===== config.mk =====
export PLATFORM = asap7
export DESIGN_NAME = mem_xfer_unit
export DESIGN_NICKNAME = d
export VERILOG_FILES = /design/src/rtl/cpu_pkg.sv /design/src/rtl/wait_counter.sv /design/src/rtl/mem_xfer_unit.sv
export SDC_FILE = /design/constraint.sdc
export NUM_CORES = 1
export LEC_CHECK = 0
export ABC_CLOCK_PERIOD_IN_PS = 255
export BUFFER_PORTS_ARGS = -buffer_cell BUFx3_ASAP7_75t_R
export CORE_MARGIN = 1
export CORE_UTILIZATION = 40
export CORNER = TC
export DETAILED_ROUTE_END_ITERATION = 10
export PLACE_DENSITY = 0.7
export SYNTH_ARGS = -nofsm -noshare
export SYNTH_HDL_FRONTEND = slang
export SYNTH_HIERARCHICAL = 1
export SYNTH_MINIMUM_KEEP_SIZE = 0
export SYNTH_SLANG_ARGS = --single-unit

===== constraint.sdc =====
# times in ps, capacitances in fF
create_clock -name Clock -period 255 [get_ports Clock]
set_input_delay 38.25 -clock Clock [delete_from_list [all_inputs] [get_ports Clock]]
set_output_delay 38.25 -clock Clock [all_outputs]
set_load 5 [all_outputs]

===== src/rtl/cpu_pkg.sv =====
// Shared definitions for the memory transfer unit: FSM encoding and default widths.
package cpu_pkg;

  localparam int unsigned DATA_W_DEF  = 32;
  localparam int unsigned ADDR_W_DEF  = 9;
  localparam int unsigned TIMEOUT_DEF = 15;

  typedef enum logic [1:0] {
    ST_IDLE = 2'd0,
    ST_REQ  = 2'd1,
    ST_DONE = 2'd2,
    ST_ERR  = 2'd3
  } xfer_state_e;

endpackage


===== src/rtl/wait_counter.sv =====
// Counts memory wait cycles; expired flags that the counter has reached TIMEOUT.
module wait_counter
  import cpu_pkg::*;
#(
  parameter int unsigned TIMEOUT = TIMEOUT_DEF
) (
  input  logic clk,
  input  logic rst_n,
  input  logic clr,
  input  logic en,
  output logic expired
);

  // A zero TIMEOUT still needs one bit of storage; expiry is then never flagged.
  localparam int unsigned CNT_W = (TIMEOUT > 0) ? $clog2(TIMEOUT + 1) : 1;

  logic [CNT_W-1:0] cnt_q;

  always_ff @(posedge clk or negedge rst_n) begin
    if (!rst_n) begin
      cnt_q <= '0;
    end else if (clr) begin
      cnt_q <= '0;
    end else if (en) begin
      cnt_q <= cnt_q + CNT_W'(1);
    end
  end

  assign expired = (TIMEOUT != 0) && (cnt_q == CNT_W'(TIMEOUT));

endmodule


===== src/rtl/mem_xfer_unit.sv =====
// MAR/MDR front end with a single-outstanding memory read/write handshake,
// wait-cycle timeout and sticky error reporting.
module mem_xfer_unit
  import cpu_pkg::*;
#(
  parameter int unsigned DATA_W  = DATA_W_DEF,
  parameter int unsigned ADDR_W  = ADDR_W_DEF,
  parameter int unsigned TIMEOUT = TIMEOUT_DEF
) (
  input  logic              Clock,
  input  logic              Clear,
  input  logic [DATA_W-1:0] BusMuxIn,
  input  logic              MARin,
  input  logic              MDRin,
  input  logic              start_rd,
  input  logic              start_wr,
  output logic [ADDR_W-1:0] mar_q,
  output logic [DATA_W-1:0] mdr_q,
  output logic              busy,
  output logic              done,
  output logic              err,
  output logic              mem_req,
  output logic              mem_we,
  output logic [ADDR_W-1:0] mem_addr,
  output logic [DATA_W-1:0] mem_wdata,
  input  logic              mem_ack,
  input  logic [DATA_W-1:0] mem_rdata
);

  xfer_state_e       state_q, state_d;
  logic [ADDR_W-1:0] mar_d, addr_d;
  logic [DATA_W-1:0] mdr_d, wdata_d;
  logic              req_d, we_d, done_d, err_d, busy_d;
  logic              cnt_clr, cnt_en, cnt_expired;

  wait_counter #(
    .TIMEOUT (TIMEOUT)
  ) u_wait_counter (
    .clk     (Clock),
    .rst_n   (Clear),
    .clr     (cnt_clr),
    .en      (cnt_en),
    .expired (cnt_expired)
  );

  // Next state and next value of every registered output.
  always_comb begin
    state_d = state_q;
    mar_d   = mar_q;
    mdr_d   = mdr_q;
    req_d   = mem_req;
    we_d    = mem_we;
    addr_d  = mem_addr;
    wdata_d = mem_wdata;
    done_d  = 1'b0;
    err_d   = err;
    cnt_clr = 1'b0;
    cnt_en  = 1'b0;

    unique case (state_q)
      ST_IDLE: begin
        if (MARin) mar_d = BusMuxIn[ADDR_W-1:0];
        if (MDRin) mdr_d = BusMuxIn;
        if (start_rd && start_wr) begin
          err_d  = 1'b1;
          done_d = 1'b1;
        end else if (start_rd || start_wr) begin
          state_d = ST_REQ;
          req_d   = 1'b1;
          we_d    = start_wr;
          addr_d  = mar_q;
          wdata_d = mdr_q;
          err_d   = 1'b0;
          cnt_clr = 1'b1;
        end
      end
      ST_REQ: begin
        // Ack wins over expiry when both land in the same cycle.
        if (mem_ack) begin
          state_d = ST_DONE;
          req_d   = 1'b0;
          done_d  = 1'b1;
          if (!mem_we) mdr_d = mem_rdata;
        end else if (cnt_expired) begin
          state_d = ST_ERR;
          req_d   = 1'b0;
          done_d  = 1'b1;
          err_d   = 1'b1;
        end else begin
          cnt_en = 1'b1;
        end
      end
      ST_DONE: state_d = ST_IDLE;
      ST_ERR:  state_d = ST_IDLE;
      default: state_d = ST_IDLE;
    endcase

    busy_d = (state_d != ST_IDLE);
  end

  always_ff @(posedge Clock or negedge Clear) begin
    if (!Clear) begin
      state_q   <= ST_IDLE;
      mar_q     <= '0;
      mdr_q     <= '0;
      mem_req   <= 1'b0;
      mem_we    <= 1'b0;
      mem_addr  <= '0;
      mem_wdata <= '0;
      busy      <= 1'b0;
      done      <= 1'b0;
      err       <= 1'b0;
    end else begin
      state_q   <= state_d;
      mar_q     <= mar_d;
      mdr_q     <= mdr_d;
      mem_req   <= req_d;
      mem_we    <= we_d;
      mem_addr  <= addr_d;
      mem_wdata <= wdata_d;
      busy      <= busy_d;
      done      <= done_d;
      err       <= err_d;
    end
  end

endmodule


# == Word-level counts from Yosys, hierarchy flattened ==
# Index checks and enable logic that the tools add are counted.
# word_totals
mem_count,0
mem_bits_rw,0
regBits,93
wordCells,69
inputBits,71
latchBits,0
mem_bits_ro,0
# op_classes
n_reduce_logical,12
bitwise_logic,1
n_shift,0
add_sub_neg,1
div,0
order_cmp,0
multipliers,0
eq_ne,13
n_mux,31
# op_table
operator,n
$mux 32,3
$pmux 32 s2,1
$mux 1,17
$ne 2x2->1 const B,7
$reduce_and 4->1,3
$mux 2,4
$mux 4,2
$ne 3x3->1 const B,2
$pmux 1 s2,3
$pmux 2 s3,1
$reduce_bool 2->1,3
$add 4x1->4 const B,1
$eq 2x2->1 const B,2
$eq 4x4->1 const B,1
$reduce_and 3->1,1
$eq 2x1->1 const B,1
$logic_not 2->1,1
$reduce_and 2->1,1
$reduce_or 2->1,1
$logic_and 1x1->1,1
$logic_or 1x1->1,1
$not 1->1,1

# == Logic depth before layout (Yosys ltp) ==
# Gate-level depths: netlist of run 1.
# logic_depth
word_depth,6
depth_mapped,9

# == By module ==
# Netlist of run 1, hierarchy kept.
# by_module_without_submodules
module,cells_per_inst,seq_area_each_um2,instances,area_per_inst_um2
mem_xfer_unit,466,33.738,1,65.158
wait_counter,20,1.516,1,3.018

# == Least setup slack after synthesis of run 1 ==
# No wires, ideal clock.
# synth_timing
kind,register -> register
from,reg state_q[1]
to,reg u_wait_counter.cnt_q[1]
t_required_ps,226.5
period_less_slack_ps,284.6
path_stages_with_launch,9
arrival_ps,256.0
path_slack_ps,-29.6
setup_time_ps,28.5
path_cell_list,DFFASRHQNx1 BUFx3 NAND2x2 BUFx3 OR3x1 INVx1 INVx2 OA21x2 AOI211x1
# synth_via
elab_chain_len,3
# synth_rtl
item,line,text
from (decl),mem_xfer_unit.sv:30,"xfer_state_e state_q, state_d;"
from (signal assigned),mem_xfer_unit.sv:114,state_q <= state_d;
$eq 2x1->1,mem_xfer_unit.sv:60,unique case (state_q)
$mux 1,mem_xfer_unit.sv:60,
named net cnt_en,mem_xfer_unit.sv:34,"logic cnt_clr, cnt_en, cnt_expired;"
$reduce_bool 2->1 (no source line),--,
to (signal assigned),wait_counter.sv:25,cnt_q <= cnt_q + CNT_W'(1);
to (decl),wait_counter.sv:17,logic [CNT_W-1:0] cnt_q;
# The timed path passes the listed nets, and every way through them passes these cells.
# A chain may end at the register's enable or synchronous reset.

# == Worst setup path in the final report of run 1 ==
# layout_timing
from,reg state_q[0]
to,reg mdr_q[26]
# layout_via
elab_chain_len,3
# layout_rtl
item,line,text
$eq 2x1->1 or $logic_not 2->1 (tied branches),mem_xfer_unit.sv:60,
$ne 2x2->1 (no source line) or $reduce_bool 2->1 (tied branches),--,
$reduce_and 4->1 (no source line),--,
to (signal assigned),mem_xfer_unit.sv:116,mdr_q <= mdr_d;
to (decl),mem_xfer_unit.sv:18,"output logic [DATA_W-1:0] mdr_q,"
# Parallel ways exist; a longest one is shown, timed or not.

==> results of run 1 <==
-- through the flow --
stage | hold WS (ps) | setup TNS [ps] | std cells | util (%)
floorplan | 17.09 | -10.81 | 577 | -
global placement | 52.96 | 0 | 814 | 51.65
detailed placement | 53.31 | 0 | 814 | 51.65
CTS | 3.927 | 0 | 845 | 53.41
global route | 1.723 | 0 | 847 | 53.52
finish | 4.667 | 0 | 847 | 53.52
-- repair_timing --
action,4_1_cts,5_1_grt
setup buffers,0,2
endpoints found under the setup margin,0,32
endpoints found under the hold margin,36,0
hold buffers,15,0
-- worst max-delay path by stage --
stage                           from                 endpoint  slack [ps]  cells after the start
after floorplan           state_q[1]  u_wait_counter/cnt_q[1]          -8                      8
after global placement    state_q[0]  u_wait_counter/cnt_q[3]          10                      5
after detailed placement  state_q[0]  u_wait_counter/cnt_q[3]           5                      5
after CTS                 state_q[0]  u_wait_counter/cnt_q[3]           1                      5
after global routing      state_q[0]                mdr_q[20]           2                      6
final                     state_q[0]                mdr_q[26]           6                      6
-- final cells by class --
| cell class | instances | area (um^2) |
|---|---|---|
| fillers | 898 | 78.40 |
| inverters | 95 | 4.228 |
| tie cells | 93 | 4.068 |
| clock buffers | 14 | 1.720 |
| well taps | 96 | 2.799 |
| clock inverters | 2 | 0.1604 |
| multi-input cells | 263 | 25.02 |
| flip-flops and latches | 93 | 35.25 |
| repair buffers | 191 | 17.01 |
-- power by group through the flow --
stage	logic (uW)	registers [uW]	clock network [uW]
global route	1730	860	284
finish	1660	848	269
CTS	1660	852	272
global placement	1630	862	0
detailed placement	1650	866	0
floorplan	1270	850	0
-- layout by cell type, fill, tap and decap left out, drive strengths merged, types with 2 or more instances in the layout --
| master | Yosys | layout |
|---|---|---|
| NOR2 | 12 | 12 |
| OA211 | 2 | 2 |
| AND2 | 2 | 2 |
| OAI21 | 4 | 4 |
| AND3 | 36 | 36 |
| AOI211 | 2 | 2 |
| OR3 | 3 | 3 |
| NAND2 | 36 | 36 |
| OA21 | 77 | 77 |
| INV | 95 | 97 |
| BUF | 33 | 205 |
| AO21 | 83 | 83 |
| DFFASRHQN | 93 | 93 |
| TIEHI | 2 | 93 |
-- logic make-up (layout without fill, tap and decap cells) --
| group | after synthesis | after routing | synth area share [%] |
|---|---|---|---|
| and+or+nand+nor | 91 | 91 | 12.02 |
| AOI/OAI and AO/OA | 170 | 170 | 24.21 |
| xor gates and xnor gates | 2 | 2 | 0.4705 |
| buffers and inverters | 128 | 302 | 11.46 |
| other | 2 | 93 | 0.1283 |
| DFF | 93 | 93 | 51.71 |
-- registers in the layout, summed over array words and instances, names as in the netlist --
signal                cells
u_wait_counter/cnt_q      4
err                       1
mem_addr                  9
mar_q                     9
mdr_q                    32
mem_we                    1
state_q                   2
busy                      1
mem_wdata                32
mem_req                   1
done                      1
-- layer usage --
layer	up-vias	GRT usage [%]
M7	-	0
M6	0	0
M3	370	16.98
M4	86	2.610
M5	0	3.315
M2	2820	20.35
M1	1975	-
-- critical path: cells and delay by family (launching register included) --
kind	cells	cell delay, ps
buf+inv	3	76
simple gates	1	33
compound gates	2	41
flops	1	77
==> flow_summary.toml, run 1 <==
[final_layout]
drive_above_1_share_pct = 39.81
syn2layout_area_growth_pct = 32.40
num-nets-final = 817
antenna_cells = 0
fin_area_um2 = 90.26

[clock_tree]
ctsRootBufferMaster = "BUFx4"
numCtsBuffers = 9
insertion_delay_ps = 65
clkTransAtPathRegs_ps = 26
cts_tree = "built"
clockBufferDepth = 2
cts.sinks = 93
htreeDepth = 3
cts_resized = 0

[run_status]
status = "finished, final reports clean"

[worst_setup_path]
worstSetupPathType = "flip-flop to flip-flop"
endpoint_kind = "flip-flop"
worst-r2r-setup-slack_ps = 6
reg2reg_depth = 6
r2r_start = "state_q[0]"
critPathMaxStageDelay_ps = 77
startpoint_type = "flip-flop"
slowest_stage = "DFFASRHQNx1"
worstPathArrival_ps = 296
r2r_end = "mdr_q[26]"
cp.required_ps = 302
path_cells = "BUFx3 -> INVx3 -> BUFx6f -> AND3x1 -> AO21x1 -> OA21x2"
worstPathMaxFanout = 35

[floorplan]
die_h_um = 15.06
die-area_um2 = 226.7
start_util_pct = 40.42
rows = 48
pin_count = 158
core_area_um2 = 168.7
die_w_um = 15.06

[synthesis]
yosysSeqAreaShare_pct = 51.71
yosys_warnings = 33
ys_seq_elements = 93
ys_types = 28
async_flop_share_pct = 100.0
synth.avg_cell_area_um2 = 0.1403
synth_top_cell_area_share_pct = 51.71
synth_area_um2 = 68.18
syn_inst = 486
yosys-top-cells-area = "DFFASRHQNx1 (52%), OA21x2 (12%), AO21x1 (11%)"
synth.most_common_cell = "DFFASRHQNx1"
synth_common_cells = "DFFASRHQNx1 (93), INVx1 (92), AO21x1 (83)"
synth_area_leader_cell = "DFFASRHQNx1"
synth_ff_type = "DFFASRHQNx1"

[timing]
max_clock_freq_mhz = 4023
period_share_pct = 97.48
finalHoldViolations = 0
skew_ps = 3.992
setup_ws_ps = 6.416
slew_headroom_pct = 63.22
rsz0062_at_grt = "false"
slew_violations = 0
min_period_ps = 248.6
setup_viol = 0
worst_slew_pin_slew_ps = 117.7

[placement]
place_ws_ps = 4.672
dp_hpwl_mm = 1.169
placed_cell_area_um2 = 87.12
portBuffers = 157
gp_congestion = 0.5711

[drt]
wl_m4_um = 176
routed.top_layer = "M5"
wl_mm = 1.606
wl_per_cell_um = 1.896
vias_per_cell = 6.200
drc_errors = 0
drt_iter0_drc = 106
wl_m2_um = 617
m3_length_um = 733
vias = 5251
ant_nets = 0
drt_first_pass_iters = 4

[power_and_ir_drop]
cellLeakagePower_uw = 0.06425
netSwitchingPower_uw = 1174
comb_power_share_pct = 59.7
pwr_density_cell_nw_per_um2 = 30710
power_uw = 2772
intPower_uw = 1598
seqPwrFrac_pct = 30.6
peakVddDrop_v = 0.006095
clkPwrFrac_pct = 9.7
switching_share_pct = 42.34

[grt]
grt.total_usage_pct = 8.792
grt_pass1_wl_mm = 2.553
grt_max_degree = 43
grt_pass1_vias = 5117
grt_overflow_total = 0

[job]
maxCapViolCount = 0

[min_path]
hold_path_class = "input port to asynchronous set/reset pin"
Power figures use the tool's default switching activity.
==> inputs of run 2 (changes only) <==
--- a/config.mk
+++ b/config.mk
@@ -11,7 +11,7 @@
 export CORE_UTILIZATION = 40
 export CORNER = TC
 export DETAILED_ROUTE_END_ITERATION = 10
-export PLACE_DENSITY = 0.7
+export PLACE_DENSITY = 0.72
 export SYNTH_ARGS = -nofsm -noshare
 export SYNTH_HDL_FRONTEND = slang
 export SYNTH_HIERARCHICAL = 1
==> run 2 against run 1 <==
Effect of this change: utilization increased by 0.069 points; register-to-register slack barely moved; sequential cell count stayed put; via count shrank 0.76%; sequential share of layout area fell by 0.050 points; hold slack got worse by 1.6 ps; largest power group unchanged; critical endpoint is now mdr_q[27]; power increased by 0.23%; worst setup slack got worse by 0.52 ps; critical path depth fell by 1; highest routed layer unchanged.
==> flow_summary.toml, run 2 (synthesized netlist as in run 1, its figures left out) <==
[final_layout]
reg_top3 = "mdr_q: 32 flops, mem_wdata: 32 flops"
syn2layout_area_growth_pct = 32.57
antenna_cells = 0
layout_commonest_cell = "BUFx3"
num-nets-final = 817
drive_above_1_share_pct = 39.81
final_cell_mix = "BUFx3 (165), DFFASRHQNx1 (93), TIEHIx1 (93), INVx1 (91), AO21x1 (83)"

[floorplan]
pin_count = 158
die_w_um = 15.06
rows = 48
core_area_um2 = 168.7
die-area_um2 = 226.7
die_h_um = 15.06
start_util_pct = 40.42

[worst_setup_path]
cp.required_ps = 304
reg2reg_depth = 5
critPathMaxStageDelay_ps = 85
critPathLaunch = "state_q[0]"
r2r_start = "state_q[0]"
endpoint_kind = "flip-flop"
slowest_stage = "DFFASRHQNx1"
path_cells = "BUFx3 -> OA31x2 -> BUFx6f -> NAND2x1 -> OA21x2"
worstPathArrival_ps = 298
critical-path-top-delay-family = "flip-flops"
worstSetupPathType = "flip-flop to flip-flop"
startpoint_type = "flip-flop"
worst-r2r-setup-slack_ps = 6
worstPathMaxFanout = 30
r2r_end = "mdr_q[27]"
cp_num_buf_inv = 2

[power_and_ir_drop]
power_uw = 2779
pwr_density_cell_nw_per_um2 = 30740
cellLeakagePower_uw = 0.06459
peakVddDrop_v = 0.006301

[clock_tree]
clkTransAtPathRegs_ps = 27
insertion_delay_ps = 65
cts_tree = "built"
numCtsBuffers = 9
cts.sinks = 93
cts_resized = 0
ctsRootBufferMaster = "BUFx4"
htreeDepth = 3
clockBufferDepth = 2

[timing]
rsz0062_at_grt = "false"
finalHoldViolations = 0
worst_slew_pin_slew_ps = 128.1
max_clock_freq_mhz = 4014
final.setup.tns_ps = 0
slew_headroom_pct = 59.98
setup_viol = 0
skew_ps = 4.546
period_share_pct = 97.69
min_period_ps = 249.1
slew_violations = 0

[drt]
ant_nets = 0
wl_m2_um = 605
drc_errors = 0
wl_mm = 1.583
drt_first_pass_iters = 4
drt_iter0_drc = 126
vias = 5211
m3_length_um = 721
wl_m4_um = 185
vias_per_cell = 6.152
wl_per_cell_um = 1.869

[placement]
portBuffers = 157
dp_hpwl_mm = 1.188
gp_congestion = 0.5690

[job]
maxCapViolCount = 0

[grt]
grt_pass1_vias = 4998
grt_overflow_total = 0
grt.total_usage_pct = 8.607
grt_max_degree = 42
grt_pass1_wl_mm = 2.490

[run_status]
status = "finished, final reports clean"

[min_path]
hold_path_class = "input port to asynchronous set/reset pin"
## run 2: layout make-up
type,count,area [um^2]
clock buffers,14,1.720
clock inverters,2,0.1604
fillers,885,78.28
inverters,95,4.228
multi-input cells,263,25.02
flip-flops and latches,93,35.25
well taps,96,2.799
tie cells,93,4.068
repair buffers,191,17.13
## run 2: what timing repair did
action / in CTS / in global routing
endpoints found under the hold margin: 39 / 0
hold buffers: 15 / 0
endpoints found under the setup margin: 0 / 5
setup buffers: 0 / 1
## run 2: worst max-delay path by stage
stage | depth (start not counted) | slack, ps | to
2_1_floorplan | 8 | -8 | u_wait_counter/cnt_q[1]
3_3_place_gp | 4 | 18 | mdr_q[27]
3_5_place_dp | 4 | 14 | mdr_q[25]
4_1_cts | 4 | 8 | mdr_q[25]
5_1_grt | 5 | 2 | mdr_q[27]
6_report | 5 | 6 | mdr_q[27]
## run 2: power breakdown
part / switching, uW / total [uW] / internal (uW)
registers: 112 / 850 / 739
clock network: 142 / 269 / 126
logic: 921 / 1660 / 739
total: 1170 / 2780 / 1600
## run 2: tightest hold or removal path, cell delays in order
cell and delay (ps):
BUFx2 13, BUFx3 19, BUFx6f 27
## run 2: per-layer routing
metal	part of all wire [%]	track usage, %	vias to the layer above
M7	0	0	-
M6	0	0	0
M5	4.5	2.917	0
M4	12	3.271	87
M3	46	16.39	377
M2	38	19.81	2772
M1	-	-	1975
## run 2: stage by stage
| stage | utilization, % | instance area [um^2] | std cells | worst slack [ps] | hold slack, ps |
|---|---|---|---|---|---|
| 3_3_place_gp | 51.74 | 87.26 | 815 | 18.27 | 51.63 |
| 5_1_grt | 53.59 | 90.38 | 847 | 2.293 | 1.128 |
| 6_report | 53.59 | 90.38 | 847 | 5.895 | 3.030 |
| 4_1_cts | 53.50 | 90.24 | 846 | 8.261 | 3.674 |
| 2_1_floorplan | - | 72.30 | 577 | -8.480 | 17.09 |
| 3_5_place_dp | 51.74 | 87.26 | 815 | 13.75 | 53.70 |
==> inputs of run 3 (changes only) <==
--- a/config.mk
+++ b/config.mk
@@ -5,15 +5,15 @@
 export SDC_FILE = /design/constraint.sdc
 export NUM_CORES = 1
 export LEC_CHECK = 0
+export ABC_AREA = 1
 export ABC_CLOCK_PERIOD_IN_PS = 255
 export BUFFER_PORTS_ARGS = -buffer_cell BUFx3_ASAP7_75t_R
 export CORE_MARGIN = 1
 export CORE_UTILIZATION = 40
 export CORNER = TC
 export DETAILED_ROUTE_END_ITERATION = 10
-export PLACE_DENSITY = 0.72
+export PLACE_DENSITY = 0.71
+export SETUP_SLACK_MARGIN = 40.0
 export SYNTH_ARGS = -nofsm -noshare
 export SYNTH_HDL_FRONTEND = slang
-export SYNTH_HIERARCHICAL = 1
-export SYNTH_MINIMUM_KEEP_SIZE = 0
 export SYNTH_SLANG_ARGS = --single-unit
==> run 3 against run 2 <==
Effect of this change: via count is 22% higher; sequential share of layout area down 9.3 points; clock skew increased by 0.087 ps; first-iteration DRC count is 4.8% lower; utilization rose by 13 points; final cell count grew 23%; die area grew 5.6%; global-route usage rose by 1.4 points; area after synthesis increased by 6.5%; register-to-register slack better by 4 ps.
==> flow_summary.toml, run 3 <==
[run_status]
status = "finished, final reports clean"

[synthesis]
yosys_warnings = 1
synth_top_cell_area_share_pct = 48.55
async_flop_share_pct = 100.0
synth.most_common_cell = "INVx1"
yosys-top-cells-area = "DFFASRHQNx1 (49%), OAI21x1 (15%), NAND3x1 (8.0%)"
ys_seq_elements = 93
synth_common_cells = "INVx1 (106), OAI21x1 (96), DFFASRHQNx1 (93)"
synth_area_leader_cell = "DFFASRHQNx1"
ys_types = 25
syn_inst = 501
synth_area_um2 = 72.61
synth_ff_type = "DFFASRHQNx1"
synth.avg_cell_area_um2 = 0.1449
yosysSeqAreaShare_pct = 48.55

[worst_setup_path]
cp_num_buf_inv = 3
worstPathArrival_ps = 293
cp.required_ps = 303
r2r_start = "state_q[1]"
endpoint_kind = "flip-flop"
startpoint_type = "flip-flop"
crit_cells = 7
critPathLaunch = "state_q[1]"
worstPathMaxFanout = 16
critPathMaxStageDelay_ps = 72
critical-path-top-delay-family = "buffers and inverters"
reg2reg_depth = 7
path_cells = "INVx3 -> NOR2x2 -> BUFx6f -> NAND3x2 -> BUFx16f -> NAND3x1 -> OAI21x1"
worstSetupPathType = "flip-flop to flip-flop"
slowest_stage = "DFFASRHQNx1"
endpoint = "mdr_q[8]"
worst-r2r-setup-slack_ps = 10
r2r_end = "mdr_q[8]"

[floorplan]
rows = 49
die_h_um = 15.47
pin_count = 158
core_area_um2 = 177.9
start_util_pct = 40.82
die_w_um = 15.47
die-area_um2 = 239.4

[power_and_ir_drop]
power_uw = 3613
peakVddDrop_v = 0.007081
pwr_density_cell_nw_per_um2 = 30390
cellLeakagePower_uw = 0.09638

[clock_tree]
insertion_delay_ps = 66
cts_tree = "built"
clkTransAtPathRegs_ps = 29
cts.sinks = 93
clockBufferDepth = 2
numCtsBuffers = 9
ctsRootBufferMaster = "BUFx4"
htreeDepth = 3

[timing]
setup_ws_ps = 9.925
setup_viol = 0
rsz0062_at_grt = "true"
max_clock_freq_mhz = 4080
min_period_ps = 245.1
period_share_pct = 96.11
finalHoldViolations = 0
slew_violations = 0
slew_headroom_pct = 74.67
final.setup.tns_ps = 0
skew_ps = 4.633
fin_hold_ws_ps = 2.766
worst_slew_pin_slew_ps = 81.06

[drt]
drc_errors = 0
vias = 6376
wl_mm = 2.072
vias_per_cell = 6.137
drt_iter0_drc = 120
m3_length_mm = 1.080
wl_m4_um = 202
wl_per_cell_um = 1.994
wl_m2_um = 684
ant_nets = 0
drt_first_pass_iters = 4

[final_layout]
drive_above_1_share_pct = 51.43
final_cell_mix = "BUFx3 (246), OAI21x1 (96), DFFASRHQNx1 (93), TIEHIx1 (93)"
stdcell_count = 1039
antenna_cells = 0
syn2layout_area_growth_pct = 63.72
layout_commonest_cell = "BUFx3"
num-nets-final = 1007
reg_top3 = "mdr_q: 32 flops, mem_wdata: 32 flops"

[grt]
grt_overflow_total = 0
grt_pass1_vias = 5914
grt_pass1_wl_mm = 3.048
grt.total_usage_pct = 10.03
grt_max_degree = 41

[placement]
portBuffers = 157
gp_congestion = 0.5854
place_inst = 839
place_ws_ps = 5.943
dp_hpwl_mm = 1.307

[min_path]
hold_path_class = "input port to flip-flop"

[job]
maxCapViolCount = 0
run 3: cell types whose count changed after synthesis, sizes merged, moves of 2 or more:
cell	previous run	this run
BUF	33	30
AO21	83	44
NAND2	36	51
AND2	2	5
AND3	36	0
NOR2	12	23
NAND3	1	37
INV	95	109
AOI21	1	4
AOI211	2	0
OA211	2	0
OAI21	4	96
OA21	77	1
run 3: metrics by stage:
step / instance area (um^2) / utilization [%]
6_report: 118.9 / 66.82
3_3_place_gp: 93.53 / 52.58
5_1_grt: 118.9 / 66.82
2_1_floorplan: 77.67 / -
4_1_cts: 110.6 / 62.16
3_5_place_dp: 93.53 / 52.58
run 3: cell type report:
class / instances / area (um^2)
multi-input cells: 270 / 32.43
repair buffers: 360 / 36.83
well taps: 98 / 2.858
flip-flops and latches: 93 / 35.25
clock inverters: 4 / 0.3499
clock buffers: 12 / 1.400
inverters: 109 / 5.686
tie cells: 93 / 4.068
fillers: 786 / 59.02
run 3: cell families after synthesis:
logic type / count (synthesis) / share of synthesized area, %
xor+xnor: 2 / 0.4418
other cells: 1 / 0.06024
flops: 93 / 48.55
buf+inv: 139 / 10.62
compound gates: 146 / 21.71
simple gates: 120 / 18.61
run 3: worst reg2reg max path, stage delays in order (launching register included):
cell and delay, ps:
DFFASRHQNx1 72, INVx3 16, NOR2x2 17, BUFx6f 27, NAND3x2 25, BUFx16f 33
NAND3x1 26, OAI21x1 11
run 3: what timing repair did:
item,in CTS,in global routing
gates cloned,15,1
endpoints found under the setup margin,136,168
gates resized for setup,124,97
hold endpoints to repair,58,11
hold buffers,30,11
setup buffers,77,50
pin swaps,8,3
run 3: metal layers:
metal / global-route usage [%] / share of wire [%] / vias up
M7: 0 / 0 / -
M6: 0 / 0 / 0
M5: 3.863 / 5.0 / 0
M4: 2.380 / 9.7 / 119
M3: 21.00 / 52 / 461
M2: 21.68 / 33 / 3466
M1: - / - / 2330
run 3: where the power goes:
part           leakage, uW  internal [uW]  switching [uW]  total, uW
registers           0.0157            703             124        827
logic               0.0785           1200            1320       2530
clock network      0.00217            108             152        261
total               0.0964           2010            1600       3610
run 3: how the worst min path moves through the flow:
stage                      start         to  cells past startpoint  slack (ps)
CTS                 mem_rdata[1]   mdr_q[1]                      4         0.1
floorplan                  Clear       busy                      0          17
global placement           Clear    mem_req                      1          54
detailed placement         Clear    mem_req                      1          55
global route        BusMuxIn[22]  mdr_q[22]                      4         0.2
finish              BusMuxIn[10]  mdr_q[10]                      4           3
